<file path="config.mk">
export PLATFORM = ihp-sg13g2
export DESIGN_NAME = ag32gbd_capture_writer
export DESIGN_NICKNAME = d
export VERILOG_FILES = /design/src/rtl/ag32gbd_capture_writer.sv
export SDC_FILE = /design/constraint.sdc
export NUM_CORES = 1
export LEC_CHECK = 0
export BUFFER_PORTS_ARGS = -buffer_cell sg13g2_buf_4
export CORE_ASPECT_RATIO = 1.25
export CORE_UTILIZATION = 50
export CTS_CLUSTER_SIZE = 8
export DETAILED_ROUTE_END_ITERATION = 12
export PLACE_DENSITY_LB_ADDON = 0.05
export SKIP_CTS_REPAIR_TIMING = 1
export SLEW_MARGIN = 0
export SYNTH_ARGS = -nofsm -noshare
export SYNTH_HDL_FRONTEND = slang
export SYNTH_SLANG_ARGS = --single-unit
</file>
<file path="constraint.sdc">
create_clock -name sys_clock -period 4.2 [get_ports sys_clock]
set_input_delay 0.84 -clock sys_clock [delete_from_list [all_inputs] [get_ports sys_clock]]
set_output_delay 0.84 -clock sys_clock [all_outputs]
set_load 0.03 [all_outputs]
</file>
<file path="src/rtl/ag32gbd_capture_writer.sv">
// ag32gbd_capture_writer
// Writes one captured frame of 256 pixel bytes into the frame-buffer port of
// the block-RAM controller. Incoming bytes queue in a small FIFO. Each byte is
// written with a single request/done handshake at offsets 0..255. After the
// last byte, FlipBuffer toggles so that the finished buffer becomes readable.
//
// Handshakes:
//   pixel side  : a byte transfers on a rising edge where PixelValid & PixelReady.
//   buffer side : RequestWriteBuffer is held, with data and offset stable, until
//                 a one-cycle BufferWriteDataDone. The request drops on that edge
//                 and stays low for at least one cycle before the next request.
//
// Optional feature: define CAPTURE_WRITER_TIMEOUT_EN to build a request watchdog.
// The watchdog abandons a write that is not acknowledged within TIMEOUT_CYCLES
// and raises a sticky WriteError.
module ag32gbd_capture_writer #(
  parameter int FIFO_DEPTH     = 4,
  parameter int TIMEOUT_CYCLES = 64
) (
  input  logic        sys_clock,
  input  logic        reset,
  input  logic        PixelValid,
  input  logic [7:0]  PixelData,
  output logic        PixelReady,
  input  logic        FrameStart,
  output logic        RequestWriteBuffer,
  output logic [7:0]  BufferWriteData,
  output logic [9:0]  BufferWriteOffset,
  input  logic        BufferWriteDataDone,
  output logic        FlipBuffer,
  output logic        FrameDone,
  output logic [15:0] FrameCount,
  output logic [7:0]  FramesDropped,
  output logic        WriteError,
  output logic [1:0]  fsm_state
);

  localparam int AW = $clog2(FIFO_DEPTH);
  localparam logic [AW:0] DEPTH = (AW+1)'(FIFO_DEPTH);

  typedef enum logic [1:0] {
    S_IDLE = 2'd0,
    S_REQ  = 2'd1,
    S_FLIP = 2'd2
  } state_t;

  state_t        state, state_next;
  logic [7:0]    mem [FIFO_DEPTH];
  logic [AW-1:0] wr_ptr, rd_ptr, wr_idx;
  logic [AW:0]   count;
  logic [7:0]    offset;
  logic          pending;
  logic          push, pop, ack, advance, resync, flush, drop, timeout;

  assign push       = PixelValid && PixelReady;
  assign PixelReady = (count != DEPTH);
  assign fsm_state  = state;

  // A resync discards everything queued. The watchdog abort does the same.
  assign flush = resync || timeout;
  // Only a frame that has written some bytes counts as dropped.
  assign drop  = (resync && (offset != 8'd0)) || timeout;

  // State register
  always_ff @(posedge sys_clock or posedge reset) begin
    if (reset) state <= S_IDLE;
    else       state <= state_next;
  end

  // Next-state logic
  always_comb begin
    state_next = state;
    case (state)
      S_IDLE: if (pop) state_next = S_REQ;
      S_REQ: begin
        if (advance && (offset == 8'hFF)) state_next = S_FLIP;
        else if (ack || timeout)          state_next = S_IDLE;
      end
      S_FLIP:  state_next = S_IDLE;
      default: state_next = S_IDLE;
    endcase
  end

  // Per-state control strobes. In REQ, a FrameStart that is pending or arrives
  // with done replaces the offset step, so the frame restarts at offset 0.
  always_comb begin
    pop     = 1'b0;
    ack     = 1'b0;
    advance = 1'b0;
    resync  = 1'b0;
    case (state)
      S_IDLE: begin
        resync = FrameStart;
        pop    = !FrameStart && (count != '0);
      end
      S_REQ: begin
        ack     = BufferWriteDataDone;
        resync  = BufferWriteDataDone && (pending || FrameStart);
        advance = BufferWriteDataDone && !(pending || FrameStart);
      end
      S_FLIP:  resync = FrameStart;
      default: ;
    endcase
  end

  // On a flush, a byte accepted in the same cycle becomes the first entry of
  // the new frame.
  assign wr_idx = flush ? '0 : wr_ptr;

  // FIFO storage; contents need no reset because count gates every read
  always_ff @(posedge sys_clock) begin
    if (push) mem[wr_idx] <= PixelData;
  end

  // FIFO pointers and occupancy
  always_ff @(posedge sys_clock or posedge reset) begin
    if (reset) begin
      wr_ptr <= '0;
      rd_ptr <= '0;
      count  <= '0;
    end else if (flush) begin
      wr_ptr <= push ? AW'(1) : '0;
      rd_ptr <= '0;
      count  <= (AW+1)'(push);
    end else begin
      wr_ptr <= wr_ptr + AW'(push);
      rd_ptr <= rd_ptr + AW'(pop);
      count  <= count + (AW+1)'(push) - (AW+1)'(pop);
    end
  end

  // Request, frame offset, flip and statistics registers
  always_ff @(posedge sys_clock or posedge reset) begin
    if (reset) begin
      RequestWriteBuffer <= 1'b0;
      BufferWriteData    <= 8'd0;
      BufferWriteOffset  <= 10'd0;
      offset             <= 8'd0;
      pending            <= 1'b0;
      FlipBuffer         <= 1'b0;
      FrameDone          <= 1'b0;
      FrameCount         <= 16'd0;
      FramesDropped      <= 8'd0;
    end else begin
      if (pop) begin
        RequestWriteBuffer <= 1'b1;
        BufferWriteData    <= mem[rd_ptr];
        BufferWriteOffset  <= {2'b00, offset};
      end else if (ack || timeout) begin
        RequestWriteBuffer <= 1'b0;
      end
      if (flush)        offset <= 8'd0;
      else if (advance) offset <= offset + 8'd1;
      pending   <= (state == S_REQ) && (pending || FrameStart) && !ack && !timeout;
      FrameDone <= (state == S_FLIP);
      if (state == S_FLIP) begin
        FlipBuffer <= ~FlipBuffer;
        FrameCount <= FrameCount + 16'd1;
      end
      if (drop && (FramesDropped != 8'hFF)) FramesDropped <= FramesDropped + 8'd1;
    end
  end

`ifdef CAPTURE_WRITER_TIMEOUT_EN
  localparam int TW = $clog2(TIMEOUT_CYCLES) + 1;
  logic [TW-1:0] wd_count;
  logic          write_error;

  assign timeout    = (state == S_REQ) && !BufferWriteDataDone &&
                      (wd_count == TW'(TIMEOUT_CYCLES - 1));
  assign WriteError = write_error;

  // Watchdog: counts unacknowledged cycles of the current request
  always_ff @(posedge sys_clock or posedge reset) begin
    if (reset)                                                  wd_count <= '0;
    else if ((state == S_REQ) && !BufferWriteDataDone && !timeout) wd_count <= wd_count + TW'(1);
    else                                                        wd_count <= '0;
  end

  // Sticky error flag; only reset clears it
  always_ff @(posedge sys_clock or posedge reset) begin
    if (reset)        write_error <= 1'b0;
    else if (timeout) write_error <= 1'b1;
  end
`else
  assign timeout    = 1'b0;
  // Without the watchdog, REQ waits forever and no error can occur. The
  // parameter is still referenced so both builds share one interface.
  assign WriteError = 1'b0 & (TIMEOUT_CYCLES != 0);
`endif

endmodule

</file>
==> results of run 1 <==
[area by class of cell]
type	instances	share of cell area, %
clock buffers	17	4.323
multi-input cells	204	31.02
repair buffers	72	10.41
inverters	17	1.021
flip-flops and latches	93	50.25
clock inverters	3	0.1801
tie cells	35	2.802
[how the worst max path moves through the flow]
stage / end / slack [ps] / cells past startpoint
global placement: BufferWriteData[0] / 2050 / 5
CTS: mem[3][4] / 2370 / 5
global route: mem[3][4] / 2300 / 5
floorplan: BufferWriteData[0] / 2080 / 1
finish: mem[3][7] / 2380 / 5
detailed placement: mem[3][7] / 2020 / 5
[placed cells by master, fill, tap and decap left out]
master / n
a21o_1: 6
a21oi_1: 6
a21oi_2: 2
a221oi_1: 7
and2_1: 6
and3_1: 3
and4_1: 3
buf_1: 14
buf_4: 59
buf_8: 16
dfrbpq_1: 93
inv_1: 20
mux2_1: 52
mux4_1: 8
nand2_1: 18
nand2b_1: 7
nand2b_2: 2
nand3_1: 10
nand3b_1: 2
nand4_1: 10
nor2_1: 10
nor2b_1: 1
nor3_1: 6
nor4_1: 4
nor4_2: 2
o21ai_1: 12
or2_1: 1
or3_2: 1
tiehi: 32
tielo: 3
xnor2_1: 23
xor2_1: 2
[routing by layer]
layer	global-route usage (%)	vias to the layer above	part of all wire, %
Metal5	0	-	0.0082
Metal4	0	2	1.7
Metal3	10.03	52	41
Metal2	19.21	1225	57
Metal1	-	1445	-
[critical path, delay by kind of cell]
kind / cells / cell delay [ps]
muxes: 1 / 250
AOI/OAI and AO/OA: 2 / 270
and+or+nand+nor: 1 / 600
buffers and inverters: 1 / 80
[synth_stat cells, drive strengths merged]
| master | number |
|---|---|
| xor2 | 2 |
| or3 | 1 |
| tielo | 1 |
| inv | 17 |
| or2 | 1 |
| a221oi | 7 |
| nor4 | 6 |
| a21o | 6 |
| nand2 | 18 |
| o21ai | 12 |
| and2 | 6 |
| nand3 | 10 |
| and4 | 3 |
| nand2b | 9 |
| mux4 | 8 |
| nor2 | 10 |
| nor3 | 6 |
| nor2b | 1 |
| nand3b | 2 |
| dfrbpq | 93 |
| a21oi | 8 |
| nand4 | 10 |
| tiehi | 1 |
| and3 | 3 |
| buf | 15 |
| mux2 | 52 |
| xnor2 | 23 |
[logic make-up after synthesis]
family,count (synthesis),synth area share (%)
XOR/XNOR,25,4.769
AND/OR/NAND/NOR,86,10.92
AO/OA/AOI/OAI,33,4.864
flip-flops,93,59.87
multiplexers,60,16.40
buffers and inverters,32,2.980
other,2,0.1907
[state kept, by name (all words and copies together) (netlist names)]
name / flops
mem: 32
FrameCount: 16
BufferWriteData: 8
BufferWriteOffset: 8
FramesDropped: 8
offset: 8
count: 3
fsm_state: 2
rd_ptr: 2
wr_ptr: 2
FlipBuffer: 1
FrameDone: 1
RequestWriteBuffer: 1
pending: 1
[power by group]
part	total [W]	switching, W	internal (W)
logic	0.000557	0.000241	0.000316
registers	0.00165	0.000118	0.00154
clock network	0.000500	0.000210	0.000289
[stage by stage]
step	instances	total power, W	cell area [µm²]	setup WS [ps]
2_1_floorplan	364	0.002048	7849	2082
3_5_place_dp	421	0.002234	8658	2021
4_1_cts	441	0.002737	9067	2370
5_1_grt	441	0.002828	9067	2298
6_report	441	0.002710	9067	2379
3_3_place_gp	421	0.002219	8658	2055
==> metrics.csv, run 1 <==
stage;metric;value;unit
route;wl_metal2;7.009;mm
sta;fin_worst_skew;3.786;ps
logic_synthesis;yosysTopAreaCellShare;59.87;%
cells_and_area;layout.nets;453;
critical_path;path_cells;buf_4, a21oi_2, a21o_1, nand4_1, mux2_1;
cts;htreeDepth;4;
cts;cts_buffers;17;
sta;final.setup.tns;0;ps
sta;drv_fanout;1;
grt;grt_pass1_wl;19.90;mm
route;first_iter_violations;192;
die;start_util;50.87;%
logic_synthesis;yosysTopAreaCell;dfrbpq_1;
die;die_y;172.9;µm
logic_synthesis;ys_ff_latch;93;
power_and_ir_drop;power.leakage;427.1;nW
route;wl;12.22;mm
sta;rsz0062_at_grt;no;
placed_design;place_congestion;0.4791;
die;dieArea;25130;µm²
cells_and_area;layout-drive-gt1-share;18.59;%
power_and_ir_drop;peakVddDrop;2743;µV
logic_synthesis;ys_warn_count;1;
grt;grt.overflow.total;0;
critical_path;end_kind;flop;
grt;grt_pass1_vias;2896;
cts;clk_path_buf_depth;2;
route;drc;0;
route;via_count;2724;
route;vias_per_cell;6.177;
sta;whs;292.1;ps
die;row_count;36;
route;dr_wl_metal3;4.994;mm
critical_path;critPathMaxStageDelay;600;ps
cts;clock_latency;330;ps
logic_synthesis;synth_area;7610;µm²
route;wl_per_cell;27.70;µm
cells_and_area;final_util;60.61;%
job;cap_violations;0;
outcome;outcome;complete, but fails checks;
critical_path;reg2reg_slack;2590;ps
die;nWellTaps;0;
cells_and_area;register_area;4556;µm²
sta;fin_crit_sh;43.37;%
die;core_area;14960;µm²
placed_design;place.port_buffers;58;
critical_path;critPathKind;input port to flop;
sta;fmax;0.5490;GHz
cells_and_area;n_antenna_cell;0;
critical_path;arrival;2030;ps
logic_synthesis;syn_avg_cell_area;22.99;µm²
cts;cts.clk_slew.worst_paths;30;ps
outcome;violations;max-fanout violations;
sta;setup_viol;0;
cells_and_area;nFillCells;744;
critical_path;worstPathRequired;4410;ps
grt;grt_max_degree;17;
worst_hold_path;worstHoldEndpoint;FlipBuffer;
die;dieWidth;145.3;µm
power_and_ir_drop;powerDensity;298.9;nW/µm²
critical_path;reg2reg_depth;5;
sta;relSlewSlack;71.95;%
critical_path;cp_max_fo;8;
sta;finalHoldViolations;0;
critical_path;start_kind;input port;
grt;gr-usage-all-layers;7.028;%
logic_synthesis;syn_inst;331;
route;ant_nets;0;
critical_path;worst_path_max_delay_cell;nand4_1;
critical_path;timing.rr.end;BufferWriteData[0];
cts;clock_sinks;93;
worst_hold_path;whs_path_depth;1;
die;io_pins;62;
critical_path;crit_start;FrameStart;
logic_synthesis;ys_types;32;
cells_and_area;syn2layout_area_growth;19.15;%
cts;cts_root_buf;buf_4;
worst_hold_path;hp-class;flop to flop;
cells_and_area;multi_input_area;2812;µm²
critical_path;r2r-start;fsm_state[0];
cts;cts_tree;done;
route;metal4WireLength;210;µm
sta;worst_slew_pin_slew;703.3;ps
grt;antenna_found_initial;0;
placed_design;hpwl;9.136;mm
sta;layout_min_cycle_time;1821;ps
worst_hold_path;min_from;FlipBuffer;
logic_synthesis;synth_area_leaders;dfrbpq_1 60%, mux2_1 12%, xnor2_1 4.4%, mux4_1 4.0%, nand2_1 1.7%;
route;dr.pass1.iters;4;
sta;maxSlewViolCount;0;
logic_synthesis;ys_seq_area_share;59.87;%
Power figures use the tool's default switching activity.
==> inputs of run 2 (changes only) <==
Settings changed: ABC_AREA from default to 1.
Clock period 4.2 ns to 1.7 ns, I/O delays scaled along.
==> run 2 against run 1 <==
Net effect: the run still ends with max-fanout violations unresolved; setup slack worse by 2100 ps; critical path depth is 2 higher; global-route usage hardly changed; highest routed layer unchanged.
==> metrics.csv, run 2 <==
stage;metric;value;unit;change
route;dr.pass1.iters;4;;unchanged
cells_and_area;post-route-cell-area;9279;µm²;+2.3%
die;io_pins;62;;unchanged
cts;cts.clk_slew.worst_paths;40;ps;about the same
logic_synthesis;synth_most_common_cell;dfrbpq_1;;
placed_design;place_congestion;0.4687;;-2.2%
grt;gr-usage-all-layers;7.071;%;+0.043 points
critical_path;end_kind;flop;;
cells_and_area;layout_common_cells;93 x dfrbpq_1, 81 x nand2_1, 67 x o21ai_1;;
sta;setup_viol;0;;unchanged
cells_and_area;regMostFlops;mem;;
sta;worst_slew_pin_slew;255.7;ps;-447.6 ps
cts;clock_sinks;93;;unchanged
critical_path;arrival;1660;ps;-370 ps
grt;grt_max_degree;17;;unchanged
sta;finalHoldViolations;0;;unchanged
die;start_util;51.15;%;+0.27 points
die;dieWidth;145.9;µm;+0.37%
route;wl_metal2;6.901;mm;-1.5%
route;wl;12.29;mm;+0.63%
grt;grt_pass1_wl;20.45;mm;+2.8%
cells_and_area;largest_reg_flops;32;;unchanged
grt;grt.overflow.total;0;;unchanged
cts;cts_buffers;17;;unchanged
outcome;outcome;complete, but fails checks;;
cells_and_area;n_antenna_cell;0;;unchanged
cts;clk_path_buf_depth;2;;unchanged
die;nWellTaps;0;;unchanged
logic_synthesis;synth_area_leaders;dfrbpq_1 59%, o21ai_1 7.9%, nand2_1 7.7%, inv_1 3.2%, nor2_1 3.1%;;
sta;final.setup.tns;0;ps;unchanged
cells_and_area;final_util;61.76;%;+1.1 points
die;die_y;173.6;µm;+0.39%
critical_path;start_kind;flop;;
cells_and_area;layout.nets;588;;+30%
logic_synthesis;ys_seq_area_share;59.29;%;-0.58 points
cts;clock_latency;350;ps;+20 ps
power_and_ir_drop;powerDensity;757.9;nW/µm²;+150%
route;wl_per_cell;21.34;µm;-23%
route;via_count;3183;;+17%
logic_synthesis;yosysTopAreaCell;dfrbpq_1;;
die;core_area;15020;µm²;+0.44%
power_and_ir_drop;power.leakage;414.5;nW;-2.9%
route;dr_wl_metal3;5.211;mm;+4.3%
die;dieArea;25320;µm²;+0.76%
cts;cts_root_buf;buf_4;;
sta;layout_min_cycle_time;1440;ps;
cells_and_area;syn2layout_area_growth;20.76;%;
placed_design;hpwl;9.483;mm;+3.8%
route;drc;0;;unchanged
grt;grt_pass1_vias;3311;;+14%
logic_synthesis;syn_avg_cell_area;17.31;µm²;-25%
sta;maxSlewViolCount;0;;unchanged
outcome;violations;max-fanout violations;;
route;first_iter_violations;109;;-43%
route;vias_per_cell;5.526;;-11%
sta;whs;215.4;ps;-76.65 ps
logic_synthesis;yosysTopAreaCellShare;59.29;%;-0.58 points
job;cap_violations;0;;unchanged
die;row_count;36;;unchanged
logic_synthesis;ys_types;29;;-9.4%
sta;fin_worst_skew;7.000;ps;+3.214 ps
sta;drv_fanout;1;;unchanged
logic_synthesis;synth_ff_type;dfrbpq_1;;
logic_synthesis;syn_inst;444;;+34%
worst_hold_path;hp-class;input port to flop;;
logic_synthesis;ys_top_cells_by_count;93 x dfrbpq_1, 81 x nand2_1, 67 x o21ai_1;;
sta;relSlewSlack;89.80;%;+18 points
cells_and_area;layout-drive-gt1-share;15.63;%;-3.0 points
cells_and_area;reg_top3;mem x32, FrameCount x16;;
logic_synthesis;synth_area;7684;µm²;+0.98%
critical_path;worstPathRequired;1920;ps;-2490 ps
cts;htreeDepth;4;;unchanged
sta;fin_crit_sh;84.70;%;
power_and_ir_drop;peakVddDrop;6166;µV;+120%
critical_path;cp_max_fo;7;;-1
cts;cts_tree;done;;
critical_path;critPathKind;flop to flop;;
cells_and_area;final_common_cell;dfrbpq_1;;
route;metal4WireLength;160;µm;-24%
logic_synthesis;ys_ff_latch;93;;unchanged
placed_design;place_ws;188.1;ps;-1833 ps
grt;antenna_found_initial;0;;unchanged
placed_design;place.port_buffers;58;;unchanged
sta;rsz0062_at_grt;no;;
sta;finalWorstSetupSlack;260.1;ps;-2118 ps
logic_synthesis;ys_warn_count;1;;unchanged
placed_design;placed_area;8871;µm²;+2.5%
route;ant_nets;0;;unchanged
sta;fmax;0.6945;GHz;
run 2: critical path: stages, from the launching register on:
cell	delay, ps
dfrbpq_1	270
nand3_1	240
o21ai_1	120
buf_1	180
nand2b_1	140
nor4_1	230
o21ai_1	100
nor2b_1	60
run 2: through the flow:
step / std cells / power, W
after floorplan: 477 / 0.005280
after global placement: 556 / 0.005797
after detailed placement: 556 / 0.005837
after CTS: 576 / 0.007090
after global routing: 576 / 0.007415
final: 576 / 0.007032
run 2: final timing paths:
check / start / end / slack (ps) / cells after the start
setup reg to reg: fsm_state[0] / offset[6] / 260 / 7
min in group asynchronous: reset / FrameCount[13] / 340 / 2
hold / removal: BufferWriteDataDone / pending / 220 / 4
hold reg to reg: FlipBuffer / FlipBuffer / 280 / 1
max in group asynchronous: reset / FramesDropped[4] / 930 / 4
setup / recovery: fsm_state[0] / offset[6] / 260 / 7
run 2: cell families (layout without fill, tap and decap cells):
family | count (synthesis) | after routing | synth area share [%]
compound gates | 88 | 88 | 10.60
flops | 93 | 93 | 59.29
xor+xnor | 25 | 25 | 4.723
simple gates | 162 | 162 | 16.84
buf+inv | 64 | 163 | 5.998
other cells | 2 | 35 | 0.1889
mux | 10 | 10 | 2.361
run 2: layout make-up:
cell class / count / area (µm²)
Clock buffer: 17 / 391.9
Clock inverter: 3 / 16.33
Fill cell: 783 / 5744
Inverter: 49 / 288.5
Multi-Input combinational cell: 285 / 2653
Sequential cell: 93 / 4556
Tie cell: 35 / 254.0
Timing Repair Buffer: 94 / 1119
run 2: where the power goes:
part / total, W / internal [W] / switching (W)
logic: 0.00168 / 0.000709 / 0.000968
registers: 0.00411 / 0.00385 / 0.000259
clock network: 0.00124 / 0.000716 / 0.000528
total: 0.00703 / 0.00528 / 0.00175
run 2: metal layers:
layer | GRT usage [%] | part of all wire, %
Metal2 | 18.42 | 56
Metal3 | 10.77 | 42
Metal4 | 0 | 1.3
Metal5 | 0 | 0.15
==> inputs of run 3 (changes only) <==
Settings changed: ABC_AREA 1 to 0.
Clock period 1.7 ns to 1.4 ns, I/O delays scaled along.
==> run 3 against run 2 <==
Net effect: the flow still finishes with violations (max-fanout violations); register-to-register slack worse by 140 ps; worst hold slack worse by 73 ps; sequential power grew 20%; non-clock buffer count is 4 higher; largest cell class unchanged.
==> metrics.csv, run 3 (synthesis results as in run 1) <==
stage;metric;value;unit;change
cells_and_area;final_util;62.15;%;+0.39 points
critical_path;end_kind;output port;;
power_and_ir_drop;p_switching;0.001728;W;-1.5%
power_and_ir_drop;p_comb_share;21.7;%;-2.1 points
cells_and_area;largest_reg_flops;32;;unchanged
sta;worst_slew_pin_slew;349.1;ps;+93.37 ps
cts;clock_sinks;93;;unchanged
job;cap_violations;0;;unchanged
sta;maxSlewViolCount;0;;unchanged
cts;clock_latency;340;ps;about the same
critical_path;worstPathRequired;1120;ps;-800 ps
route;first_iter_violations;175;;+61%
sta;finalHoldViolations;0;;unchanged
worst_hold_path;hp-class;input port to flop;;
grt;grt.overflow.total;0;;unchanged
die;nWellTaps;0;;unchanged
worst_hold_path;min_from;PixelData[4];;
sta;fmax;0.7818;GHz;
grt;use_metal4;0;%;unchanged
worst_hold_path;whs_path_depth;2;;-2
sta;fin_crit_sh;91.37;%;
cells_and_area;syn2layout_area_growth;22.17;%;
die;dieWidth;145.3;µm;-0.37%
power_and_ir_drop;swShare;21.09;%;-3.9 points
sta;rsz0062_at_grt;no;;
critical_path;timing.rr.end;FramesDropped[6];;
cts;htreeDepth;4;;unchanged
worst_hold_path;worstHoldEndpoint;mem[1][4];;
outcome;outcome;complete, but fails checks;;
cells_and_area;layout.nets;479;;-19%
die;io_pins;62;;unchanged
power_and_ir_drop;power.leakage;418.0;nW;+0.84%
cells_and_area;layout-drive-gt1-share;20.13;%;+4.5 points
route;drc;0;;unchanged
cells_and_area;reg_top3;mem x32, FrameCount x16;;
cells_and_area;n_antenna_cell;0;;unchanged
cells_and_area;nFillCells;718;;-8.3%
sta;setup_viol;0;;unchanged
critical_path;arrival;1000;ps;-660 ps
grt;busiest_layer;Metal2;;
critical_path;reg2reg_slack;120;ps;-140 ps
critical_path;cp_max_fo;8;;+1
die;row_count;36;;unchanged
outcome;violations;max-fanout violations;;
cells_and_area;regMostFlops;mem;;
route;wl_per_cell;27.20;µm;+27%
critical_path;r2r-start;fsm_state[0];;
die;dieArea;25130;µm²;-0.76%
cells_and_area;layout_common_cells;93 x dfrbpq_1, 60 x buf_4, 52 x mux2_1;;
route;dr.pass1.iters;4;;unchanged
cts;cts.clk_slew.worst_paths;30;ps;about the same
cts;cts_root_buf;buf_4;;
grt;use_metal3;10.31;%;-0.47 points
grt;grt_pass1_vias;3009;;-9.1%
sta;fin_worst_skew;5.684;ps;-1.317 ps
critical_path;critPathKind;flop to output port;;
grt;grt_pass1_wl;20.58;mm;+0.63%
grt;use_metal2;20.17;%;+1.8 points
route;wl;12.70;mm;+3.3%
power_and_ir_drop;clockPowerShare;18.2;%;+0.5 points
route;via_count;2788;;-12%
route;ant_nets;0;;unchanged
sta;layout_min_cycle_time;1279;ps;
critical_path;crit_start;fsm_state[0];;
cts;cts_tree;done;;
power_and_ir_drop;powerDensity;881.5;nW/µm²;+16%
cells_and_area;final_common_cell;dfrbpq_1;;
route;vias_per_cell;5.970;;+8.0%
cts;clk_path_buf_depth;2;;unchanged
die;core_area;14960;µm²;-0.43%
sta;drv_fanout;1;;unchanged
placed_design;hpwl;9.625;mm;+1.5%
sta;final.setup.tns;0;ps;unchanged
critical_path;reg2reg_depth;6;;-1
die;start_util;50.87;%;-0.27 points
placed_design;place.port_buffers;58;;unchanged
grt;grt_max_degree;17;;unchanged
power_and_ir_drop;p_seq_share;60.1;%;+1.6 points
grt;antenna_found_initial;0;;unchanged
placed_design;place_congestion;0.4818;;+2.8%
cts;cts_buffers;17;;unchanged
sta;relSlewSlack;86.08;%;-3.7 points
critical_path;start_kind;flop;;
grt;gr-usage-all-layers;7.316;%;+0.25 points
power_and_ir_drop;peakVddDrop;11600;µV;+88%
die;die_y;172.9;µm;-0.39%
power_and_ir_drop;internal_power;0.006466;W;+23%
## run 3: cell count changes in the layout (fill, tap and decap cells not counted), sizes merged, moves of 7 or more
cell / change
o21ai: -55
inv: -32
mux2: +42
a221oi: +7
nand2: -69
xnor2: +9
nor2: -25
xor2: -9
mux4: +8
a21oi: -10
nand4: +8
nor3: -7
## run 3: per-layer routing
layer | vias to the layer above | share of wire, % | routed length (µm)
Metal5 | - | 0 | 0
Metal4 | 0 | 1.1 | 141
Metal3 | 27 | 40 | 5101
Metal2 | 1262 | 59 | 7459
Metal1 | 1499 | - | -
## run 3: worst max-delay path, cell delays in order (launching register included)
cell	delay (ps)
dfrbpq_1	240
buf_1	100
buf_1	160
buf_4	160
## run 3: per-stage QoR
stage / hold WS (ps) / cell area [µm²] / power [W] / cells / setup WS [ps]
floorplan: 279.7 / 7851 / 0.006141 / 364 / 115.7
detailed placement: 277.7 / 8874 / 0.006766 / 446 / -61.18
global placement: 274.5 / 8874 / 0.006716 / 446 / -49.94
CTS: 129.6 / 9282 / 0.008273 / 466 / 47.62
global route: 105.6 / 9297 / 0.008568 / 467 / 26.11
finish: 142.9 / 9297 / 0.008195 / 467 / 120.8
## run 3: area by class of cell
cell class              instances  area (µm²)  share of cell area (%)
clock buffers                  17       391.9                   4.215
multi-input cells             204        2812                   30.25
tie cells                      35       254.0                   2.732
flip-flops and latches         93        4556                   49.00
clock inverters                 3       16.33                  0.1756
repair buffers                 98        1172                   12.61
inverters                      17       94.35                   1.015
## run 3: worst max-delay path by stage
stage / to / slack, ps / depth (start not counted)
finish: fsm_state[0] / 120 / 3
floorplan: mem[1][0] / 120 / 4
global placement: mem[3][5] / -50 / 5
global route: offset[6] / 30 / 6
CTS: mem[3][3] / 50 / 4
detailed placement: mem[3][3] / -60 / 5
## run 3: power by group through the flow
stage                     registers [W]  clock network [W]  logic (W)
after floorplan                 0.00507                  0    0.00107
after global placement          0.00496                  0    0.00175
after detailed placement        0.00497                  0    0.00179
after CTS                       0.00494            0.00153    0.00180
after global routing            0.00500            0.00164    0.00193
final                           0.00492            0.00149    0.00178
